==> config.mk <==
export PLATFORM = ihp-sg13g2
export DESIGN_NAME = irb_extmem_arbiter
export DESIGN_NICKNAME = d
export VERILOG_FILES = /design/src/rtl/irb_extmem_arbiter.sv
export SDC_FILE = /design/constraint.sdc
export NUM_CORES = 1
export LEC_CHECK = 0
export BUFFER_PORTS_ARGS = -buffer_cell sg13g2_buf_4
export CORE_UTILIZATION = 38
export CTS_BUF_LIST = sg13g2_buf_4 sg13g2_buf_8
export DETAILED_ROUTE_END_ITERATION = 10
export PLACE_DENSITY = 0.9
export SLEW_MARGIN = 15
export SYNTH_ARGS = -nofsm -noshare
export SYNTH_HDL_FRONTEND = slang
export SYNTH_SLANG_ARGS = --single-unit
==> constraint.sdc <==
create_clock -name clk -period 1.8 [get_ports clk]
set_input_delay 0.36 -clock clk [delete_from_list [all_inputs] [get_ports clk]]
set_output_delay 0.36 -clock clk [all_outputs]
set_load 0.01 [all_outputs]
==> src/rtl/irb_extmem_arbiter.sv <==
// Round-robin owner arbiter for the shared external-memory port.
// Ports: per-requester req/wr/addr/wdata/rel in, valid out; memory side out; grant/status out.
module irb_extmem_arbiter #(
  parameter int NREQ    = 4,
  parameter int AW      = 32,
  parameter int DW      = 32,
  parameter int TIMEOUT = 0
) (
  input  logic                    clk,
  input  logic                    rst,
  input  logic [NREQ-1:0]         req_i,
  input  logic [NREQ-1:0]         wr_i,
  input  logic [NREQ*AW-1:0]      addr_i,
  input  logic [NREQ*DW-1:0]      wdata_i,
  input  logic [NREQ-1:0]         rel_i,
  output logic [NREQ-1:0]         valid_o,
  output logic [DW-1:0]           rdata_o,
  output logic                    request_extmem,
  output logic                    write_extmem,
  output logic [AW-1:0]           addr_extmem,
  output logic [DW-1:0]           w_data,
  input  logic                    valid_extmem,
  input  logic [DW-1:0]           data_extmem,
  output logic [NREQ-1:0]         gnt_o,
  output logic [$clog2(NREQ)-1:0] owner_o,
  output logic                    busy,
  output logic                    timeout_err,
  output logic [$clog2(NREQ)-1:0] timeout_id
);

  localparam int IW = $clog2(NREQ);
  localparam int CW = (TIMEOUT > 0) ? $clog2(TIMEOUT + 1) : 1;

  typedef enum logic [1:0] {IDLE, OWN, GAP} state_t;

  state_t          state, state_n;
  logic [NREQ-1:0] gnt_n;
  logic [IW-1:0]   owner_n, rr_ptr, rr_n, tid_n, pick;
  logic [CW-1:0]   idle_cnt, idle_n;
  logic [NREQ-1:0] rot;
  logic [IW:0]     sum;
  logic            found, owned, owned_n, terr_n;
  logic            oreq, expire;

  assign oreq    = req_i[owner_o];
  assign rdata_o = data_extmem;
  assign busy    = (state != IDLE);

  // Only idle owner cycles count; the idle_cnt+1 term fires on the
  // TIMEOUT-th consecutive idle cycle.
  assign expire = (TIMEOUT > 0) && !oreq &&
                  (idle_cnt + 1'b1 == CW'(TIMEOUT));

  // Rotate requests so bit 0 is rr_ptr; lowest set bit wins.
  always_comb begin
    rot   = NREQ'({req_i, req_i} >> rr_ptr);
    found = |req_i;
    pick  = '0;
    sum   = '0;
    for (int i = NREQ - 1; i >= 0; i--) begin
      if (rot[i]) begin
        sum = {1'b0, rr_ptr} + (IW+1)'(i);
        if (sum >= (IW+1)'(NREQ))
          sum = sum - (IW+1)'(NREQ);
        pick = sum[IW-1:0];
      end
    end
  end

  always_comb begin
    state_n = state;
    gnt_n   = gnt_o;
    owner_n = owner_o;
    rr_n    = rr_ptr;
    idle_n  = idle_cnt;
    terr_n  = timeout_err;
    tid_n   = timeout_id;
    owned_n = owned;
    unique case (state)
      IDLE: begin
        idle_n = '0;
        if (found) begin
          state_n = OWN;
          gnt_n   = NREQ'(1) << pick;
          owner_n = pick;
          owned_n = 1'b1;
        end
      end
      OWN: begin
        idle_n = oreq ? '0 : idle_cnt + 1'b1;
        if (rel_i[owner_o] || expire) begin
          state_n = GAP;
          gnt_n   = '0;
          idle_n  = '0;
          rr_n    = (owner_o == IW'(NREQ - 1)) ?
                    '0 : owner_o + 1'b1;
          if (expire) begin
            terr_n = 1'b1;
            tid_n  = owner_o;
          end
        end
      end
      GAP: state_n = IDLE;
      default: state_n = IDLE;
    endcase
  end

  always_ff @(posedge clk) begin
    if (rst) begin
      state       <= IDLE;
      gnt_o       <= '0;
      owner_o     <= '0;
      rr_ptr      <= '0;
      idle_cnt    <= '0;
      timeout_err <= 1'b0;
      timeout_id  <= '0;
      owned       <= 1'b0;
    end else begin
      state       <= state_n;
      gnt_o       <= gnt_n;
      owner_o     <= owner_n;
      rr_ptr      <= rr_n;
      idle_cnt    <= idle_n;
      timeout_err <= terr_n;
      timeout_id  <= tid_n;
      owned       <= owned_n;
    end
  end

  // Request side is gated by rst so nothing leaks in the reset cycle.
  always_comb begin
    request_extmem = 1'b0;
    write_extmem   = 1'b0;
    valid_o        = '0;
    if (state == OWN && !rst) begin
      request_extmem   = oreq;
      write_extmem     = oreq & wr_i[owner_o];
      valid_o[owner_o] = valid_extmem;
    end
  end

  // Address/data keep following the last owner's slice after release.
  always_comb begin
    addr_extmem = '0;
    w_data      = '0;
    if (owned) begin
      addr_extmem = addr_i[int'(owner_o) * AW +: AW];
      w_data      = wdata_i[int'(owner_o) * DW +: DW];
    end
  end

endmodule

==> metrics, run 1 <==
CP bufs+invs=3; clock skew=0.003988 ns; Seq cells post-synth=11; first-pass GRT wire length=36090 um; via count=3688; worst r2r src=owner_o[0]; R2R cell count=7; post-synthesis compound-gate area fraction=0.03807; Max-Cap Viols=0; top post-synthesis cells by area=mux4_1, and2_1, dfrbpq_1, buf_1, buf_4; DR iter-0 viols=284; cell at the slowest stage of the critical path=mux4_1; sequential share of the synthesized area=0.1109; Clock Tree Root=buf_4; Min-Delay Path Depth=2; Clock Pin Slew Worst Setup and Hold Paths=0.05 ns; startpoint types=flip-flop; cell area power density=173.3 mW/mm^2; CP Class=flip-flop to primary output; Worst Hold End=gnt_o[1]; vias in the first global route=3734; fin util=0.7957; min-delay src=gnt_o[1]; post-synth top area share=0.5174; Lkg Pwr=0.2739 uW; nets=922; f_max=591.3 MHz; synthesized area=0.004861 mm^2; GRT overflow=0; WL/cell=43.97 um; synth cell count leaders=and2_1, mux4_1, buf_1; CP required=1.44 ns; CP endpoint kind=primary output; Hold Worst Slack=0.3054 ns; H-tree Lvls=1; I/O pin cnt=415; Worst-Skew Late Latency=0.17 ns; Core Area=0.01237 mm^2; area delta synth->final=102.4%; routability cong.=0.5593; ANT cells=0; simple-gate share of the synthesized area=0.1986; clock buffer depth=2; status=finished clean; die area=0.02193 mm^2; Cell Rows=29; post-synthesis cell count=273; Worst VDD drop=2036 uV; Setup-failing EPs final=0; Worst Path Arrival=1.33 ns; setup TNS=0 ns; Final Hold Viols=0; post-synthesis xor/xnor area fraction=0.002986; fin crit share=0.9396; count of different cell masters after synthesis=28; unrepaired setup endpoints after global routing=no; GRT Overall Usage=0.1579; Die Height=148.1 um; CTS tree=built; worst-path cell chain=buf_2 > buf_1 > mux4_1 > and2_1 > buf_4; Crit path largest cell delay=0.33 ns; largest family of logic cells by synthesized area=multiplexers; # port buffers=347; TAP cells=0; drt pass-1 iters=4; max-fanout violation count=0; die width=148.1 um; ANT nets after route=0; Worst Hold Class=flip-flop to flip-flop; crit-path leading delay family=buffers and inverters; Synth Flop Type=dfrbpq_1; Final Max Slew Viols=0; Initial Util=0.3931; synth warn=1; post-synthesis mux area share=0.5286; endpoint of the worst register-to-register path=rr_ptr[1]; setup slack, reg-to-reg=0.40 ns; largest net degree at the start of global routing=9; detailed placer's ending HPWL=25510 um; post-synth top area cell=mux4_1; worst-margin pin slew=0.3257 ns; Final Power=1705 uW; cts bufs inserted=3; final critical-path required period=1.691 ns; share of cells above drive strength 1=0.5858; Mapped Avg Cell Area=17.81 um^2; clk sinks=11; DRC errors left=0; vias per inst=5.968; Routed WL=27170 um; Max FO, Critical Path=6; Worst slew margin=0.8701; initial antenna violation count=0
==> placed cells by master (no fill, tap or decap), drive strengths merged <==
cell type / instances
buf: 394
mux4: 66
and2: 66
dfrbpq: 11
tiehi: 11
a21oi: 10
inv: 6
o21ai: 6
nand2: 6
nand2b: 5
nor2: 5
nor2b: 4
nor3: 4
nand3b: 4
nand4: 4
nand3: 3
mux2: 3
tielo: 3
or4: 2
a21o: 2
a221oi: 1
nor4: 1
xnor2: 1
==> repair_timing <==
item                                    4_1_cts  5_1_grt
hold buffers                                  0        0
resized for setup                             1        1
setup buffers                                 0        0
endpoints found under the setup margin        7        6
gates cloned                                  0        0
==> worst register-to-register path: stages (launching register included) <==
cell and delay [ns]:
dfrbpq_1 0.20, buf_8 0.08, buf_1 0.13, buf_2 0.19
buf_1 0.11, nand3b_1 0.30, a21o_1 0.18, a21oi_1 0.07
==> layout make-up <==
cell class / instances / area (um^2)
repair buffers: 391 / 5389
fillers: 512 / 2526
tie cells: 14 / 101.6
multi-input cells: 193 / 3734
clock buffers: 3 / 43.55
clock inverters: 1 / 5.443
flip-flops and latches: 11 / 538.9
inverters: 5 / 27.22
==> flip-flops by register name, indices dropped and copies added (netlist names) <==
| name | count |
|---|---|
| owner_o | 2 |
| rr_ptr | 2 |
| owned | 1 |
| gnt_o | 4 |
| state | 2 |
==> per-stage QoR <==
step / setup slack, ns / area, um^2 / std cells
after floorplan: 0.5996 / 4948 / 285
after global placement: 0.3761 / 9780 / 613
after detailed placement: 0.1772 / 9787 / 614
after CTS: 0.01340 / 9838 / 618
after global routing: 0.03766 / 9839 / 618
final: 0.1087 / 9839 / 618
==> cells by family after synthesis <==
kind of cell / after synthesis
simple gates: 104
other cells: 2
flops: 11
compound gates: 19
xor+xnor: 1
buf+inv: 67
mux: 69
==> layer usage <==
layer	wire length (um)	vias to the layer above	track usage
Metal1	-	1757	-
Metal5	78	-	0
Metal4	1306	6	0.02057
Metal2	13710	1780	0.3860
Metal3	12080	145	0.2436
==> power by group <==
part           total [uW]  switching [uW]  internal [uW]
clock                 122            58.9           63.1
combinational        1220             411            804
sequential            367            10.7            356
==> worst max-delay path by stage <==
stage | from | end | slack, ns | cells after the start
6_report | owner_o[0] | addr_extmem[22] | 0.11 | 5
5_1_grt | owner_o[0] | addr_extmem[3] | 0.04 | 6
4_1_cts | owner_o[0] | w_data[31] | 0.01 | 6
3_5_place_dp | owner_o[0] | addr_extmem[24] | 0.18 | 6
3_3_place_gp | owner_o[0] | addr_extmem[3] | 0.38 | 5
2_1_floorplan | owner_o[0] | addr_extmem[10] | 0.60 | 4
(Power assumes the default switching activity.)
==> inputs of run 2 (changes only) <==
--- a/config.mk
+++ b/config.mk
@@ -5,8 +5,9 @@
 export SDC_FILE = /design/constraint.sdc
 export NUM_CORES = 1
 export LEC_CHECK = 0
-export BUFFER_PORTS_ARGS = -buffer_cell sg13g2_buf_4
-export CORE_UTILIZATION = 38
+export ABC_AREA = 1
+export BUFFER_PORTS_ARGS = -buffer_cell sg13g2_buf_2
+export CORE_UTILIZATION = 35
 export CTS_BUF_LIST = sg13g2_buf_4 sg13g2_buf_8
 export DETAILED_ROUTE_END_ITERATION = 10
 export PLACE_DENSITY = 0.9
==> metrics, run 2 <==
clk sinks=11 (unchanged); post-synth top area cell=a22oi_1; f_max=585.9 MHz (-0.91%); CP Class=flip-flop to primary output; Seq cells post-synth=11 (unchanged); routing usage on Metal2=0.3865 (+0.0005249); sequential share of the synthesized area=0.1324 (+0.02154); Lkg Pwr=0.3037 uW (+11%); die area=0.02042 mm^2 (-6.9%); I/O pin cnt=415 (unchanged); Max FO, Critical Path=8 (+2); post-synthesis cell count=396 (+45%); vias in the first global route=4420 (+18%); fin util=0.6488 (-0.1470); status=finished clean; final critical-path required period=1.707 ns (+0.01560 ns); Max-Cap Viols=0 (unchanged); vias per inst=6.224 (+4.3%); routability cong.=0.5751 (+2.8%); post-synthesis xor/xnor area fraction=0.003566 (+0.0005801); cell area power density=486.1 mW/mm^2 (+180%); GRT overflow=0 (unchanged); Final Cell Area=0.007383 mm^2 (-25%); simple-gate share of the synthesized area=0.1814 (-0.01715); largest family of logic cells by synthesized area=compound AO/OA/AOI/OAI gates; GR peak layer=Metal2; initial antenna violation count=0 (unchanged); commonest non-fill, non-tap cell in the layout=buf_2; TAP cells=0 (unchanged); Mapped Avg Cell Area=10.29 um^2 (-42%); area delta synth->final=81.17%; nets=1055 (+14%); H-tree Lvls=1 (unchanged); WL/cell=32.77 um (-25%); largest net degree at the start of global routing=9 (unchanged); Clock Tree Root=buf_4; Initial Util=0.3581 (-0.03500); share of cells above drive strength 1=0.5153 (-0.07045); Routed WL=24610 um (-9.4%); Final Max Slew Viols=0 (unchanged); Worst slew margin=0.9211 (+0.05102); Setup-failing EPs final=0 (unchanged); Cell Rows=28 (-3.4%); setup TNS=0 ns (unchanged); drt pass-1 iters=5 (+1); synth warn=1 (unchanged); first-pass GRT wire length=33870 um (-6.2%); ANT cells=0 (unchanged); top post-synthesis cells by area=a22oi_1, a21oi_1, dfrbpq_1, buf_1, nand2_1; post-synthesis compound-gate area fraction=0.5230 (+0.4849); cts bufs inserted=3 (unchanged); Worst Hold Class=flip-flop to flip-flop; DRC errors left=0 (unchanged); unrepaired setup endpoints after global routing=no; synthesized area=0.004075 mm^2 (-16%); Clock Pin Slew Worst Setup and Hold Paths=0.05 ns (about the same); global routing usage on Metal4=0.009806 (-0.01076); Largest Register=gnt_o; # port buffers=347 (unchanged); max-fanout violation count=0 (unchanged); Metal3 Use GR=0.2196 (-0.02396); post-synth area from yosys stat=0.004070 mm^2; post-synthesis mux area share=0 (-0.5286); CP required=1.44 ns (about the same); ANT nets after route=0 (unchanged); Synth Flop Type=dfrbpq_1; startpoint types=flip-flop; CP endpoint kind=primary output; GRT Overall Usage=0.1488 (-0.009044); post-synth top area share=0.3545 (-0.1629); die width=142.9 um (-3.5%); clock skew=0.001558 ns (-0.002431 ns); Worst VDD drop=12830 uV (+530%); via count=4674 (+27%); clock buffer depth=2 (unchanged); DR iter-0 viols=382 (+35%); Final Hold Viols=0 (unchanged); post-placement cell area=0.007325 mm^2 (-25%); hold buffers post-CTS=0 (unchanged); detailed placer's ending HPWL=22140 um (-13%); Die Height=142.9 um (-3.5%); Worst-Skew Late Latency=0.17 ns (about the same); max reg flops=4 (unchanged); CTS tree=built; count of different cell masters after synthesis=24 (-14%); Core Area=0.01138 mm^2 (-8.0%); synth cell count leaders=a22oi_1, a21oi_1, buf_1; worst-margin pin slew=0.1978 ns (-0.1279 ns); fin crit share=0.9483 (+0.008667); Worst Path Arrival=1.35 ns (+0.02 ns); most frequent cell after synthesis=a22oi_1; most frequent cells in the layout=buf_2, a22oi_1, a21oi_1
[run 2: changes by cell type after synthesis, moves of 20 or more]
cell	previous run	this run
a22oi_1	0	133
and2_1	66	0
mux4_1	66	0
a21oi_1	10	73
nand2_1	5	27
buf_1	49	69
[run 2: cell type report]
| cell class | instances | area [um^2] |
|---|---|---|
| clock inverters | 1 | 5.443 |
| fillers | 641 | 3997 |
| inverters | 14 | 85.28 |
| tie cells | 14 | 101.6 |
| multi-input cells | 296 | 2887 |
| clock buffers | 3 | 43.55 |
| flip-flops and latches | 11 | 538.9 |
| repair buffers | 412 | 3721 |
[run 2: cells by family after synthesis]
kind of cell,count (synthesis)
compound gates,208
buf+inv,87
xor+xnor,1
flops,11
simple gates,87
other cells,2
[run 2: critical path, cell delays in order (launching register included)]
cell	delay [ns]
dfrbpq_1	0.24
nor2_1	0.10
buf_2	0.14
buf_1	0.17
buf_1	0.18
a22oi_1	0.11
a21oi_1	0.11
buf_2	0.12
[run 2: path summary, 6_finish.rpt]
check / from / endpoint / slack (ns) / depth (start not counted)
max: owner_o[0] / w_data[7] / 0.09 / 7
min: gnt_o[2] / gnt_o[2] / 0.32 / 2
max reg2reg: owner_o[0] / gnt_o[0] / 0.31 / 11
min reg2reg: gnt_o[2] / gnt_o[2] / 0.32 / 2
[run 2: repair_timing]
action | in CTS | in global routing
endpoints found under the setup margin | 0 | 12
setup buffers | 0 | 0
gates resized for setup | 0 | 5
[run 2: power by group]
part	switching, uW	internal, uW	total (uW)
combinational	1760	1220	2970
clock	57.0	63.0	120
sequential	50.9	444	494
total	1870	1720	3590
[run 2: layer usage]
metal   wire length [um]  share of wire
Metal5                 0              0
Metal4              1866          0.076
Metal3             10560           0.43
Metal2             12190           0.50
[run 2: metrics by stage]
step / hold WS, ns / cells / total power (uW) / setup slack [ns]
floorplan: 0.3084 / 408 / 2125 / 0.5178
global placement: 0.2923 / 747 / 3302 / 0.3255
detailed placement: 0.3030 / 747 / 3404 / 0.2288
CTS: 0.3164 / 751 / 3534 / 0.02820
global route: 0.3373 / 751 / 3869 / 0.009836
finish: 0.3154 / 751 / 3589 / 0.09313
==> inputs of run 3 (changes only) <==
--- a/config.mk
+++ b/config.mk
@@ -10,6 +10,7 @@
 export CORE_UTILIZATION = 35
 export CTS_BUF_LIST = sg13g2_buf_4 sg13g2_buf_8
 export DETAILED_ROUTE_END_ITERATION = 10
+export GPL_TIMING_DRIVEN = 0
 export PLACE_DENSITY = 0.9
 export SLEW_MARGIN = 15
 export SYNTH_ARGS = -nofsm -noshare
==> metrics, run 3 (same netlist as run 2, synthesis figures left out) <==
status=finished clean; Final Power=3807 uW (+6.1%); f_max=581.4 MHz (-0.76%); most frequent cells in the layout=buf_2, a22oi_1, buf_1; cell at the slowest stage of the critical path=dfrbpq_2; cell area power density=471.9 mW/mm^2 (-2.9%); Initial Util=0.3581 (unchanged); share of cells above drive strength 1=0.5168 (+0.001474); Worst Hold End=gnt_o[3]; Max-Cap Viols=0 (unchanged); I/O pin cnt=415 (unchanged); area delta synth->final=97.95%; Worst-Skew Late Latency=0.17 ns (about the same); largest net degree at the start of global routing=9 (unchanged); final critical-path required period=1.720 ns (+0.01313 ns); Crit path largest cell delay=0.22 ns (-0.02 ns); Worst Path Arrival=1.36 ns (about the same); Crit path top cell by count=buf_2; Clock Pin Slew Worst Setup and Hold Paths=0.04 ns (about the same); commonest non-fill, non-tap cell in the layout=buf_2; R2R cell count=14 (+3); Worst Hold Class=flip-flop to flip-flop; first-pass GRT wire length=37890 um (+12%); DRC errors left=0 (unchanged); max-fanout violation count=0 (unchanged); worst r2r src=rr_ptr[0]; Setup-failing EPs final=0 (unchanged); Post-Layout Cell Count=834 (+11%); pre-CTS WS=-0.1156 ns (-0.3444 ns); worst-path cell chain=nor2b_1 > buf_2 > buf_2 > buf_4 > buf_2 > buf_4 > a22oi_1 > a21oi_1 > buf_2; Final Max Slew Viols=0 (unchanged); clk sinks=11 (unchanged); # port buffers=379 (+9.2%); Cell Rows=28 (unchanged); Core Area=0.01138 mm^2 (unchanged); cts bufs inserted=3 (unchanged); routability cong.=0.5666 (-1.5%); Routed WL=27940 um (+14%); clock buffer depth=2 (unchanged); detailed placer's ending HPWL=25300 um (+14%); GRT overflow=0 (unchanged); setup slack, reg-to-reg=0.35 ns (+0.04 ns); endpoint of the worst register-to-register path=gnt_o[1]; fin crit share=0.9556 (+0.007293); post-placement cell area=0.007869 mm^2 (+7.4%); unrepaired setup endpoints after global routing=no; drt pass-1 iters=5 (unchanged); GRT Overall Usage=0.1682 (+0.01938); Final Hold Viols=0 (unchanged); DR iter-0 viols=405 (+6.0%); Min-Delay Path Depth=2 (unchanged); worst setup margin=0.08000 ns (-0.01313 ns); ANT cells=0 (unchanged); Max FO, Critical Path=8 (unchanged); die width=142.9 um (unchanged); Worst VDD drop=14280 uV (+11%); Final Cell Area=0.008067 mm^2 (+9.3%); Worst slew margin=0.9233 (+0.002191); via count=5071 (+8.5%); H-tree Lvls=1 (unchanged); vias in the first global route=4671 (+5.7%); CP Class=flip-flop to primary output; Metal4 routed WL=2264 um (+21%); die area=0.02042 mm^2 (unchanged); Metal2 wire length=13780 um (+13%); Hold Worst Slack=0.3102 ns (-0.005271 ns); Die Height=142.9 um (unchanged); min-delay src=gnt_o[3]; vias per inst=6.080 (-2.3%); initial antenna violation count=0 (unchanged); clock skew=0.002569 ns (+0.001012 ns); CP required=1.44 ns (about the same); WL/cell=33.51 um (+2.2%); startpoint types=flip-flop; FILL cells=640 (-0.16%); CTS tree=built; placed cell count=824 (+10%); max reg flops=4 (unchanged); Clock Tree Root=buf_4; hold buffers post-CTS=0 (unchanged); worst-margin pin slew=0.1923 ns (-0.005493 ns); routed wl Metal3=11880 um (+13%); nets=1138 (+7.9%); ANT nets after route=0 (unchanged); Largest Register=gnt_o; CP endpoint kind=primary output; TAP cells=0 (unchanged); Lkg Pwr=0.2623 uW (-14%)
-- run 3: cell count changes in the layout (fill, tap and decap cells not counted) --
cell	previous run	this run
dfrbpq_1	11	9
buf_8	5	1
buf_4	3	12
nor2_2	1	2
dfrbpq_2	0	2
nand2_1	27	26
buf_1	49	94
nor2_1	23	22
buf_2	358	391
a21oi_1	73	71
a21oi_2	0	2
nand2_2	16	17
-- run 3: how the worst max path moves through the flow --
| stage | from | endpoint | slack [ns] | depth (start not counted) |
|---|---|---|---|---|
| after CTS | owner_o[1] | w_data[8] | 0.02 | 9 |
| final | owner_o[0] | w_data[8] | 0.08 | 9 |
| after detailed placement | owner_o[0] | w_data[10] | -0.12 | 8 |
| after floorplan | owner_o[0] | addr_extmem[12] | 0.52 | 6 |
| after global routing | owner_o[1] | w_data[8] | 0.001 | 8 |
| after global placement | owner_o[0] | w_data[8] | 0.16 | 6 |
-- run 3: timing repair --
action,4_1_cts,5_1_grt
pin swaps,0,2
gates cloned,0,0
setup buffers,1,6
gates resized for setup,20,14
endpoints found under the setup margin,31,27
-- run 3: cell type report --
cell class,count,area [um^2],share of cell area
Clock buffer,3,43.55,0.005398
Inverter,14,85.28,0.01057
Timing Repair Buffer,423,3832,0.4750
Buffer,72,551.6,0.06838
Clock inverter,1,5.443,0.0006748
Tie cell,14,101.6,0.01260
Sequential cell,11,542.5,0.06725
Multi-Input combinational cell,296,2905,0.3601
-- run 3: critical path, delay by kind of cell (launching register included) --
kind            cells  cell delay (ns)
compound gates      2             0.18
buf+inv             6             0.68
flops               1             0.22
simple gates        1             0.11
-- run 3: through the flow --
stage | setup TNS [ns] | util
CTS | 0 | 0.7012
detailed placement | -0.6118 | 0.6915
floorplan | 0 | -
global route | 0 | 0.7089
global placement | 0 | 0.6679
finish | 0 | 0.7089
-- run 3: power breakdown --
group | internal (uW) | switching [uW]
logic | 1320 | 1880
registers | 448 | 45.3
clock network | 62.9 | 52.1
total | 1830 | 1970
-- run 3: metal layers --
layer,part of all wire,vias up,track usage
Metal2,0.49,2361,0.4283
Metal3,0.43,367,0.2529
Metal1,-,2339,-
Metal4,0.081,4,0.01368
Metal5,0.00079,-,0
